===== src/rtl/prog_loader_pkg.sv =====
// Shared types and defaults for the program loader: state encoding, widths, bytes per word.
// Latency: n/a (declarations only).
// Backpressure: n/a (declarations only).
package prog_loader_pkg;

    localparam int ADDR_W_DEF     = 10;
    localparam int DATA_W_DEF     = 18;
    localparam int BYTES_PER_WORD = 3;

    // CHK only exists when the trailing checksum byte is part of the protocol.
    typedef enum logic [2:0] {
        ST_IDLE  = 3'd0,
        ST_B0    = 3'd1,
        ST_B1    = 3'd2,
        ST_B2    = 3'd3,
        ST_WRITE = 3'd4,
`ifdef PROG_LOADER_CHECKSUM_EN
        ST_CHK   = 3'd5,
`endif
        ST_FIN   = 3'd6
    } state_t;

endpackage


===== src/rtl/prog_loader_if.sv =====
// Loader bus: load command, byte stream in (valid/ready), program memory write port, status.
// Latency: n/a (wiring only).
// Backpressure: rx_ready from the loader side throttles the byte source.
interface prog_loader_if #(
    parameter int ADDR_W = prog_loader_pkg::ADDR_W_DEF,
    parameter int DATA_W = prog_loader_pkg::DATA_W_DEF
);
    logic              start;
    logic [ADDR_W-1:0] base_addr;
    logic [ADDR_W:0]   len;
    logic [7:0]        rx_data;
    logic              rx_valid;
    logic              rx_ready;
    logic              wr_en;
    logic [ADDR_W-1:0] wr_addr;
    logic [DATA_W-1:0] wr_data;
    logic              busy;
    logic              done;
    logic              err;

    modport master (
        output start, base_addr, len, rx_data, rx_valid,
        input  rx_ready, wr_en, wr_addr, wr_data, busy, done, err
    );

    modport slave (
        input  start, base_addr, len, rx_data, rx_valid,
        output rx_ready, wr_en, wr_addr, wr_data, busy, done, err
    );
endinterface


===== src/rtl/prog_loader_byte_packer.sv =====
// Shifts bytes in big-endian order; word_o is the word formed by the two held bytes plus byte_i.
// Latency: word_o is combinational on byte_i, so the third byte completes the word in its own cycle.
// Backpressure: none; the caller only asserts shift_en on accepted bytes.
module byte_packer #(
    parameter int DATA_W = prog_loader_pkg::DATA_W_DEF
) (
    input  logic              clk,
    input  logic              rst,
    input  logic              clr,
    input  logic              shift_en,
    input  logic [7:0]        byte_i,
    output logic [DATA_W-1:0] word_o
);
    logic [15:0] sr_q, sr_d;

    // Keep the two most recent bytes; clear discards any partial word.
    always_comb begin
        sr_d = sr_q;
        if (clr) begin
            sr_d = '0;
        end else if (shift_en) begin
            sr_d = {sr_q[7:0], byte_i};
        end
    end

    // Byte history register.
    always_ff @(posedge clk) begin
        if (rst) sr_q <= '0;
        else     sr_q <= sr_d;
    end

    // Upper bits of the oldest byte fall off the top of the instruction word.
    assign word_o = DATA_W'({sr_q, byte_i});
endmodule


===== src/rtl/prog_loader.sv =====
// Loads LEN 3-byte words from a byte stream into program memory at BASE_ADDR upward (wrapping).
// Latency: write strobe the cycle after the third byte of a word; DONE/ERR one cycle after the last write.
// Backpressure: rx_ready only in byte-collect states; optional checksum byte via PROG_LOADER_CHECKSUM_EN.
module prog_loader
    import prog_loader_pkg::*;
#(
    parameter int ADDR_W = ADDR_W_DEF,
    parameter int DATA_W = DATA_W_DEF
) (
    input  logic          clk,
    input  logic          rst,
    prog_loader_if.slave  bus
);
`ifdef PROG_LOADER_CHECKSUM_EN
    localparam state_t ST_LAST = ST_CHK;
`else
    localparam state_t ST_LAST = ST_FIN;
`endif

    state_t            state_q, state_d;
    logic [ADDR_W-1:0] addr_q, addr_d;
    logic [ADDR_W:0]   len_q, len_d;
    logic [ADDR_W:0]   cnt_q, cnt_d;
    logic [ADDR_W:0]   cnt_nxt;
    logic [ADDR_W-1:0] wr_addr_q, wr_addr_d;
    logic [DATA_W-1:0] wr_data_q, wr_data_d;
    logic              rx_ready_q, rx_ready_d;
    logic              wr_en_q, wr_en_d;
    logic              busy_q, busy_d;
    logic              done_q, done_d;
    logic              err_q, err_d;
    logic              accept;
    logic              data_take;
    logic [DATA_W-1:0] packed_word;

    assign accept    = bus.rx_valid & rx_ready_q;
    assign data_take = accept & (state_q inside {ST_B0, ST_B1, ST_B2});
    assign cnt_nxt   = cnt_q + 1'b1;

    byte_packer #(.DATA_W(DATA_W)) u_packer (
        .clk      (clk),
        .rst      (rst),
        .clr      (state_q == ST_IDLE),
        .shift_en (data_take),
        .byte_i   (bus.rx_data),
        .word_o   (packed_word)
    );

`ifdef PROG_LOADER_CHECKSUM_EN
    logic [7:0] sum_q, sum_d;

    // Running mod-256 sum of the data bytes of the current load.
    always_comb begin
        sum_d = sum_q;
        if (state_q == ST_IDLE) sum_d = '0;
        else if (data_take)     sum_d = sum_q + bus.rx_data;
    end

    // Checksum accumulator.
    always_ff @(posedge clk) begin
        if (rst) sum_q <= '0;
        else     sum_q <= sum_d;
    end
`endif

    // Next state, datapath updates and registered output values.
    always_comb begin
        state_d   = state_q;
        addr_d    = addr_q;
        len_d     = len_q;
        cnt_d     = cnt_q;
        wr_addr_d = wr_addr_q;
        wr_data_d = wr_data_q;
        err_d     = 1'b0;
        case (state_q)
            ST_IDLE: begin
                if (bus.start) begin
                    if (bus.len == '0) begin
                        state_d = ST_FIN;
                        err_d   = 1'b1;
                    end else begin
                        state_d = ST_B0;
                        addr_d  = bus.base_addr;
                        len_d   = bus.len;
                        cnt_d   = '0;
                    end
                end
            end
            ST_B0: if (accept) state_d = ST_B1;
            ST_B1: if (accept) state_d = ST_B2;
            ST_B2: begin
                if (accept) begin
                    state_d   = ST_WRITE;
                    wr_addr_d = addr_q;
                    wr_data_d = packed_word;
                end
            end
            ST_WRITE: begin
                addr_d  = addr_q + 1'b1;
                cnt_d   = cnt_nxt;
                state_d = (cnt_nxt == len_q) ? ST_LAST : ST_B0;
            end
`ifdef PROG_LOADER_CHECKSUM_EN
            ST_CHK: begin
                if (accept) begin
                    state_d = ST_FIN;
                    err_d   = (bus.rx_data != sum_q);
                end
            end
`endif
            ST_FIN:  state_d = ST_IDLE;
            default: state_d = ST_IDLE;
        endcase

`ifdef PROG_LOADER_CHECKSUM_EN
        rx_ready_d = state_d inside {ST_B0, ST_B1, ST_B2, ST_CHK};
`else
        rx_ready_d = state_d inside {ST_B0, ST_B1, ST_B2};
`endif
        wr_en_d = (state_d == ST_WRITE);
        busy_d  = (state_d != ST_IDLE);
        done_d  = (state_d == ST_FIN);
    end

    // FSM state and all registered outputs.
    always_ff @(posedge clk) begin
        if (rst) begin
            state_q    <= ST_IDLE;
            addr_q     <= '0;
            len_q      <= '0;
            cnt_q      <= '0;
            wr_addr_q  <= '0;
            wr_data_q  <= '0;
            rx_ready_q <= 1'b0;
            wr_en_q    <= 1'b0;
            busy_q     <= 1'b0;
            done_q     <= 1'b0;
            err_q      <= 1'b0;
        end else begin
            state_q    <= state_d;
            addr_q     <= addr_d;
            len_q      <= len_d;
            cnt_q      <= cnt_d;
            wr_addr_q  <= wr_addr_d;
            wr_data_q  <= wr_data_d;
            rx_ready_q <= rx_ready_d;
            wr_en_q    <= wr_en_d;
            busy_q     <= busy_d;
            done_q     <= done_d;
            err_q      <= err_d;
        end
    end

    assign bus.rx_ready = rx_ready_q;
    assign bus.wr_en    = wr_en_q;
    assign bus.wr_addr  = wr_addr_q;
    assign bus.wr_data  = wr_data_q;
    assign bus.busy     = busy_q;
    assign bus.done     = done_q;
    assign bus.err      = err_q;
endmodule


===== src/flat_wrapper.sv =====
// flat-port wrapper written by rule: the top's interface ports become plain ports
module prog_loader_flat import prog_loader_pkg::*;
#(
    parameter int ADDR_W = ADDR_W_DEF,
    parameter int DATA_W = DATA_W_DEF
)
  (clk, rst, bus_start, bus_base_addr, bus_len, bus_rx_data, bus_rx_valid, bus_rx_ready, bus_wr_en, bus_wr_addr, bus_wr_data, bus_busy, bus_done, bus_err);
  prog_loader_if #(.ADDR_W(ADDR_W), .DATA_W(DATA_W)) bus_i ();
  input  logic clk;
  input  logic rst;
  input wire logic [$bits(bus_i.start)-1:0] bus_start;
  input wire logic [$bits(bus_i.base_addr)-1:0] bus_base_addr;
  input wire logic [$bits(bus_i.len)-1:0] bus_len;
  input wire logic [$bits(bus_i.rx_data)-1:0] bus_rx_data;
  input wire logic [$bits(bus_i.rx_valid)-1:0] bus_rx_valid;
  output wire logic [$bits(bus_i.rx_ready)-1:0] bus_rx_ready;
  output wire logic [$bits(bus_i.wr_en)-1:0] bus_wr_en;
  output wire logic [$bits(bus_i.wr_addr)-1:0] bus_wr_addr;
  output wire logic [$bits(bus_i.wr_data)-1:0] bus_wr_data;
  output wire logic [$bits(bus_i.busy)-1:0] bus_busy;
  output wire logic [$bits(bus_i.done)-1:0] bus_done;
  output wire logic [$bits(bus_i.err)-1:0] bus_err;
  assign bus_i.start = bus_start;
  assign bus_i.base_addr = bus_base_addr;
  assign bus_i.len = bus_len;
  assign bus_i.rx_data = bus_rx_data;
  assign bus_i.rx_valid = bus_rx_valid;
  assign bus_rx_ready = bus_i.rx_ready;
  assign bus_wr_en = bus_i.wr_en;
  assign bus_wr_addr = bus_i.wr_addr;
  assign bus_wr_data = bus_i.wr_data;
  assign bus_busy = bus_i.busy;
  assign bus_done = bus_i.done;
  assign bus_err = bus_i.err;
  prog_loader #(.ADDR_W(ADDR_W), .DATA_W(DATA_W)) u_core (.clk(clk), .rst(rst), .bus(bus_i));
endmodule

===== config.mk =====
export PLATFORM = asap7
export DESIGN_NAME = prog_loader_flat
export DESIGN_NICKNAME = d
export VERILOG_FILES = /design/src/rtl/prog_loader_pkg.sv /design/src/rtl/prog_loader_if.sv /design/src/rtl/prog_loader_byte_packer.sv /design/src/rtl/prog_loader.sv /design/src/flat_wrapper.sv
export SDC_FILE = /design/constraint.sdc
export NUM_CORES = 1
export LEC_CHECK = 0
export BUFFER_PORTS_ARGS = -buffer_cell BUFx2_ASAP7_75t_R
export CAP_MARGIN = 40
export CORE_AREA = 1 1 13.8 14
export CORNER = TC
export DETAILED_ROUTE_END_ITERATION = 8
export DIE_AREA = 0 0 14.8 15
export PLACE_DENSITY = 0.6
export REMOVE_ABC_BUFFERS = 1
export SYNTH_ARGS = -nofsm -noshare
export SYNTH_HDL_FRONTEND = slang
export SYNTH_HIERARCHICAL = 1
export SYNTH_MINIMUM_KEEP_SIZE = 0
export SYNTH_SLANG_ARGS = --single-unit

===== constraint.sdc =====
# times in ps, capacitances in fF
create_clock -name clk -period 469 [get_ports clk]
set_input_delay 70.35 -clock clk [delete_from_list [all_inputs] [get_ports clk]]
set_output_delay 70.35 -clock clk [all_outputs]
set_load 2 [all_outputs]

==> results.json, run 1 <==
{
  "place_ws_ps": 83.4,
  "place_hpwl_um": 753,
  "cts_buffers": 9,
  "period_needed_ps": 387,
  "cts_root_buf": "BUFx4",
  "ys.flop_type": "DFFHQNx1",
  "fin_worst_skew_ps": 5.16,
  "final_cells": 587,
  "ys_top_cells_by_area": "DFFHQNx1 (40%), OA211x2 (9.6%), INVx1 (5.4%)",
  "final_nets": 521,
  "gp_congestion": 0.534,
  "dieArea_sq_um": 222,
  "critPathRequiredTime_ps": 522,
  "grt_overflow": 0,
  "fillCellCount": 811,
  "drt-total-wl_mm": 1.03,
  "syn2layout_area_growth_pct": 13.2,
  "drc": 0,
  "ctsHoldBuffers": 0,
  "first_pass_iters": 4,
  "rsz0062_at_grt": "false",
  "drive_above_1_share_pct": 44.4,
  "hold_viol": 0,
  "grt_max_degree": 26,
  "diodes": 0,
  "setup_ws_ps": 81.6,
  "synth_cell_types": 33,
  "antenna_violating_nets_post_route": 0,
  "path_class": "reg2reg",
  "final.setup.tns_ps": 0,
  "crit_fanout": 8,
  "cp-start-kind": "register",
  "power_density_nw_per_um2": 7030,
  "r2r_start": "u_core/cnt_q[0]",
  "synth_common_cells": "DFFHQNx1 (78), INVx1 (69), OA211x2 (46), NAND2x1 (31), BUFx2 (26)",
  "end_kind": "register",
  "worst_pin_slew_ps": 166,
  "fin_util_pct": 39.3,
  "async_flop_share_pct": 0,
  "fmaxAchievable_mhz": 2580,
  "dp.cells": 571,
  "vdd_drop_max_v": 0.00240,
  "synth_warnings": 34,
  "postCtsSetupRepairBufs": 0,
  "fp.dieH_um": 15,
  "relSlewSlack_pct": 48.0,
  "viasPerCell": 6.42,
  "cap_violations": 0,
  "status": "finished, final reports clean",
  "ys_ff_latch": 78,
  "post-synth-top-count-cell": "DFFHQNx1",
  "drt_iter0_markers": 111,
  "grt_pass1_vias": 3466,
  "setup_viol": 0,
  "start_util_pct": 34.7,
  "critical_path_arrival_ps": 440,
  "yosysTopAreaCellShare_pct": 40.5,
  "cts_tree": "done",
  "grt_first_pass_wirelength_mm": 1.63,
  "yosysTopAreaCell": "DFFHQNx1",
  "h-tree-depth": 3,
  "crit_path_start": "u_core/cnt_q[0]",
  "coreArea_sq_um": 162,
  "synth-seq-area-share_pct": 40.5,
  "rows": 47,
  "maxSlewViolCount": 0,
  "min_period_over_period_pct": 82.6,
  "clock_path_buffers": 2,
  "clk_pin_slew_ps": 25,
  "cts_sinks": 78,
  "syn_inst": 441,
  "r2r_end": "u_core/bus.rx_ready",
  "syn_area_sq_um": 56.2,
  "synth.avg_cell_area_sq_um": 0.127,
  "cellLeakagePower_nw": 59.6,
  "grt_use_total_pct": 5.79,
  "clk_latency_ps": 65,
  "cp-endpoint": "u_core/bus.rx_ready",
  "num_vias": 3766,
  "ctsResizeCount": 0,
  "r2r_cells": 7,
  "die_w_um": 14.8,
  "r2r_setup_slack_ps": 82,
  "portBuffers": 65,
  "hold_class": "in2reg",
  "whs_ps": 36.2,
  "wire_per_inst_um": 1.75,
  "ios": 66
}
[worst max-delay path, stage by stage (launching register included)]
cell	delay (ps)
DFFHQNx1	78
OR5x2	70
OR3x2	46
XNOR2x1	23
OR5x1	54
OR4x2	57
NAND2x2	17
OA211x2	28
[cell type report]
cell class	count	area, sq um	share of cell area [%]
repair buffers	69	5.09	8.01
flip-flops and latches	78	22.7	35.8
well taps	94	2.74	4.31
clock inverters	2	0.394	0.619
clock buffers	14	1.95	3.07
multi-input cells	260	27.5	43.3
inverters	70	3.11	4.89
[placed cells by master, fill, tap and decap left out, types with 5 or more instances in the layout]
cell type / Yosys / layout
INVx1: 69 / 69
BUFx4: 1 / 9
OA21x2: 18 / 18
DFFHQNx1: 78 / 78
OA211x2: 46 / 46
BUFx2: 26 / 66
AND3x1: 7 / 7
AO221x1: 7 / 7
NOR2x1: 19 / 19
NAND2x1: 31 / 31
OR3x1: 10 / 10
AND2x2: 20 / 20
XNOR2x2: 10 / 10
OR2x2: 24 / 24
OR4x1: 6 / 6
XOR2x2: 5 / 5
AO21x1: 18 / 18
OAI22x1: 6 / 6
[metal layers]
layer	routed length [um]	track usage (%)	part of all wire (%)
M7	0	0	0
M6	0	0	0
M5	40	2.49	3.9
M4	92	2.30	9.0
M3	451	10.1	44
M2	441	13.7	43
[through the flow]
| stage | area, sq um | power (mW) |
|---|---|---|
| detailed placement | 61.2 | 0.303 |
| floorplan | 53.4 | 0.286 |
| global placement | 61.2 | 0.303 |
| global route | 63.6 | 0.461 |
| finish | 63.6 | 0.447 |
| CTS | 63.6 | 0.450 |
[report_power, final]
group	leakage [nW]	total (mW)	internal [mW]	switching, mW
combinational	39.5	0.0715	0.0368	0.0347
sequential	17.3	0.223	0.212	0.0105
clock	2.83	0.153	0.0817	0.0711
[logic make-up (layout without fill, tap and decap cells)]
family	Yosys count	in the layout	synth area share, %
AO/OA/AOI/OAI	110	110	22.2
XOR/XNOR	18	18	5.22
buffers and inverters	103	155	10.5
flip-flops	78	78	40.5
AND/OR/NAND/NOR	132	132	21.6
[flip-flops by register name, indices dropped and copies added, names as in the netlist]
name and count:
u_core/cnt_q 11, u_core/bus.err 1, u_core/bus.wr_addr 10, u_core/addr_q 10, u_core/u_packer/sr_q 10, u_core/bus.busy 1, u_core/len_q 11, u_core/bus.rx_ready 1
u_core/state_q 3, u_core/bus.wr_en 1, u_core/bus.wr_data 18, u_core/bus.done 1
[worst min path at each step]
stage / start / endpoint / slack, ps / cells after the start
2_1_floorplan: rst / u_core/cnt_q[1] / 65 / 1
3_3_place_gp: u_core/u_packer/sr_q[3] / u_core/u_packer/sr_q[3] / 72 / 2
3_5_place_dp: u_core/u_packer/sr_q[5] / u_core/u_packer/sr_q[5] / 72 / 2
4_1_cts: bus_len[10] / u_core/len_q[10] / 34 / 2
5_1_grt: bus_len[3] / u_core/len_q[3] / 31 / 2
6_report: bus_len[10] / u_core/len_q[10] / 36 / 2
Power figures use the tool's default switching activity.
==> run 2, diff against run 1 <==
--- a/config.mk
+++ b/config.mk
@@ -5,13 +5,14 @@
 export SDC_FILE = /design/constraint.sdc
 export NUM_CORES = 1
 export LEC_CHECK = 0
+export ABC_AREA = 1
 export BUFFER_PORTS_ARGS = -buffer_cell BUFx2_ASAP7_75t_R
 export CAP_MARGIN = 40
-export CORE_AREA = 1 1 13.8 14
+export CORE_AREA = 1 1 14.4 14.6
 export CORNER = TC
 export DETAILED_ROUTE_END_ITERATION = 8
-export DIE_AREA = 0 0 14.8 15
-export PLACE_DENSITY = 0.6
+export DIE_AREA = 0 0 15.4 15.6
+export PLACE_DENSITY = 0.61
 export REMOVE_ABC_BUFFERS = 1
 export SYNTH_ARGS = -nofsm -noshare
 export SYNTH_HDL_FRONTEND = slang
==> constraint.sdc (replaced) <==
# times in ps, capacitances in fF
create_clock -name clk -period 340 [get_ports clk]
set_input_delay 51 -clock clk [delete_from_list [all_inputs] [get_ports clk]]
set_output_delay 51 -clock clk [all_outputs]
set_load 2 [all_outputs]
==> results.json, run 2 <==
{
  "status": "finished, final reports clean",
  "ys_top_cells_by_area": "DFFHQNx1 (37%), OA21x2 (10%), NAND2x1 (8.4%)",
  "ios": 66,
  "cp-start-kind": "register",
  "portBuffers": 65,
  "gp_congestion": 0.541,
  "path_buf_inv": 2,
  "placed_area_sq_um": 69.0,
  "r2r_cells": 13,
  "drt_iter0_markers": 90,
  "cts_root_buf": "BUFx4",
  "cp_slowest_cell": "DFFHQNx1",
  "diodes": 0,
  "wire_per_inst_um": 1.73,
  "final_common_cell": "INVx1",
  "cellLeakagePower_nw": 68.6,
  "fillCellCount": 873,
  "grt_overflow": 0,
  "relSlewSlack_pct": 64.1,
  "grt_use_total_pct": 6.09,
  "antenna_violating_nets_post_route": 0,
  "place_hpwl_um": 911,
  "synth-seq-area-share_pct": 37.0,
  "yosysTopAreaCell": "DFFHQNx1",
  "first_pass_iters": 2,
  "cts_buffers": 9,
  "yosysTopAreaCellShare_pct": 37.0,
  "period_needed_ps": 332,
  "drive_above_1_share_pct": 38.1,
  "rows": 50,
  "async_flop_share_pct": 0,
  "ctsHoldBuffers": 0,
  "critical_path_arrival_ps": 393,
  "r2r_start": "u_core/cnt_q[2]",
  "grt_pass1_vias": 4001,
  "crit_path_start": "u_core/cnt_q[2]",
  "path_class": "reg2reg",
  "hold_viol": 0,
  "cpPeakStageDelay_ps": 72,
  "fp.dieH_um": 15.6,
  "dieArea_sq_um": 240,
  "setup_viol": 0,
  "fmaxAchievable_mhz": 3010,
  "drt-total-wl_mm": 1.19,
  "synth_warnings": 34,
  "critPathRequiredTime_ps": 401,
  "postLayoutCellArea_sq_um": 72.1,
  "cts_sinks": 78,
  "fin_worst_skew_ps": 4.47,
  "multi_input_area_sq_um": 32.4,
  "cp_num_cells": 13,
  "final_nets": 613,
  "r2r_end": "u_core/bus.rx_ready",
  "grt_max_degree": 37,
  "vdd_drop_max_v": 0.00261,
  "setup_ws_ps": 8.32,
  "min_period_over_period_pct": 97.6,
  "syn_area_sq_um": 61.5,
  "seq_area_sq_um": 22.7,
  "start_util_pct": 34.2,
  "num_vias": 4223,
  "maxSlewViolCount": 0,
  "die_w_um": 15.4,
  "r2r_setup_slack_ps": 8,
  "synth.avg_cell_area_sq_um": 0.122,
  "crit_family": "simple AND/OR/NAND/NOR gates",
  "syn2layout_area_growth_pct": 17.2,
  "power_density_nw_per_um2": 9220,
  "post-synth-top-count-cell": "INVx1",
  "synth_cell_types": 31,
  "cap_violations": 0,
  "end_kind": "register",
  "largest_reg_flops": 18,
  "drc": 0,
  "syn_inst": 505,
  "hold_class": "in2reg",
  "ys.flop_type": "DFFHQNx1",
  "whs_ps": 6.38,
  "worst_pin_slew_ps": 115,
  "crit_fanout": 11,
  "h-tree-depth": 3,
  "cts_tree": "done",
  "viasPerCell": 6.16,
  "mostFrequentLayoutCells": "INVx1 (87), DFFHQNx1 (78), BUFx2 (65)",
  "cp-endpoint": "u_core/bus.rx_ready",
  "synth_common_cells": "INVx1 (87), DFFHQNx1 (78), OA21x2 (60), NAND2x1 (59), NOR2x1 (30)",
  "clk_pin_slew_ps": 27,
  "coreArea_sq_um": 180,
  "place_ws_ps": 4.41,
  "clk_latency_ps": 65,
  "ys_ff_latch": 78,
  "finalPower_mw": 0.665,
  "path_cells": "NOR2x2 -> NAND3x1 -> BUFx6f -> OAI21x1 -> NAND2x1 -> BUFx3 -> NAND2x1 -> NAND2x1 -> NOR2x1 -> NAND3x1 -> OAI21x1 -> NAND2x1 -> AOI21x1",
  "clock_path_buffers": 2,
  "cpMostUsedCell": "NAND2x1",
  "grt_first_pass_wirelength_mm": 1.91
}
==> run 2: cell count changes after synthesis, moves of 7 or more <==
| cell | previous run | this run |
|---|---|---|
| OA21x2 | 18 | 60 |
| OA211x2 | 46 | 14 |
| NAND2x1 | 31 | 59 |
| AOI21x1 | 4 | 29 |
| OR2x2 | 24 | 1 |
| INVx1 | 69 | 87 |
| OAI21x1 | 4 | 20 |
| NOR2x1 | 19 | 30 |
| NAND3x1 | 0 | 9 |
| XNOR2x2 | 10 | 2 |
| AO221x1 | 7 | 0 |
==> run 2: worst min path at each step <==
| stage | start | cells past startpoint | slack [ps] | end |
|---|---|---|---|---|
| finish | bus_rx_data[0] | 3 | 6 | u_core/u_packer/sr_q[0] |
| global route | bus_rx_data[5] | 2 | 2 | u_core/bus.wr_data[5] |
| CTS | bus_rx_data[0] | 3 | 4 | u_core/u_packer/sr_q[0] |
| detailed placement | u_core/bus.wr_addr[5] | 1 | 53 | u_core/bus.wr_addr[5] |
| global placement | u_core/bus.wr_addr[5] | 1 | 53 | u_core/bus.wr_addr[5] |
| floorplan | rst | 1 | 46 | u_core/addr_q[3] |
==> run 2: stage by stage <==
step	TNS (ps)	utilization, %	instances
after CTS	0	39.7	680
final	0	40.0	685
after detailed placement	0	38.3	664
after floorplan	-1163	-	475
after global placement	0	38.3	664
after global routing	-11.6	40.0	685
==> run 2: worst register-to-register path, stage delays in order (launching register included) <==
cell and delay [ps]:
DFFHQNx1 72, NOR2x2 25, NAND3x1 22, BUFx6f 28
OAI21x1 21, NAND2x1 24, BUFx3 23, NAND2x1 9
NAND2x1 15, NOR2x1 14, NAND3x1 19, OAI21x1 18
NAND2x1 24, AOI21x1 15
==> run 2: per-layer routing <==
metal  wire length [um]  track usage, %  vias up
M1                    -               -     1759
M2                  496            13.4     2255
M3                  576            12.3      172
M4                   81            2.22       37
M5                   31            1.70        0
M6                    0               0        0
M7                    0               0        -
==> run 2: final cells by class <==
type,count,area share [%]
Sequential cell,78,31.5
Timing Repair Buffer,94,10.3
Multi-Input combinational cell,305,44.9
Inverter,92,5.68
Tap cell,100,4.04
Clock buffer,13,2.81
Clock inverter,3,0.728
==> run 2: what timing repair did <==
| item | CTS | global route |
|---|---|---|
| setup endpoints to repair | 0 | 3 |
| resized for setup | 0 | 1 |
| setup buffers | 0 | 5 |
==> run 2: kinds of logic after synthesis <==
| logic type | count (synthesis) | synth area share (%) |
|---|---|---|
| flip-flops | 78 | 37.0 |
| AND/OR/NAND/NOR | 143 | 22.6 |
| buffers and inverters | 122 | 10.5 |
| AO/OA/AOI/OAI | 151 | 26.9 |
| XOR/XNOR | 11 | 2.96 |
==> run 2: power by group <==
| part | internal, mW | leakage (nW) | switching (mW) |
|---|---|---|---|
| clock | 0.122 | 3.18 | 0.106 |
| sequential | 0.294 | 17.3 | 0.0133 |
| combinational | 0.0548 | 48.2 | 0.0739 |
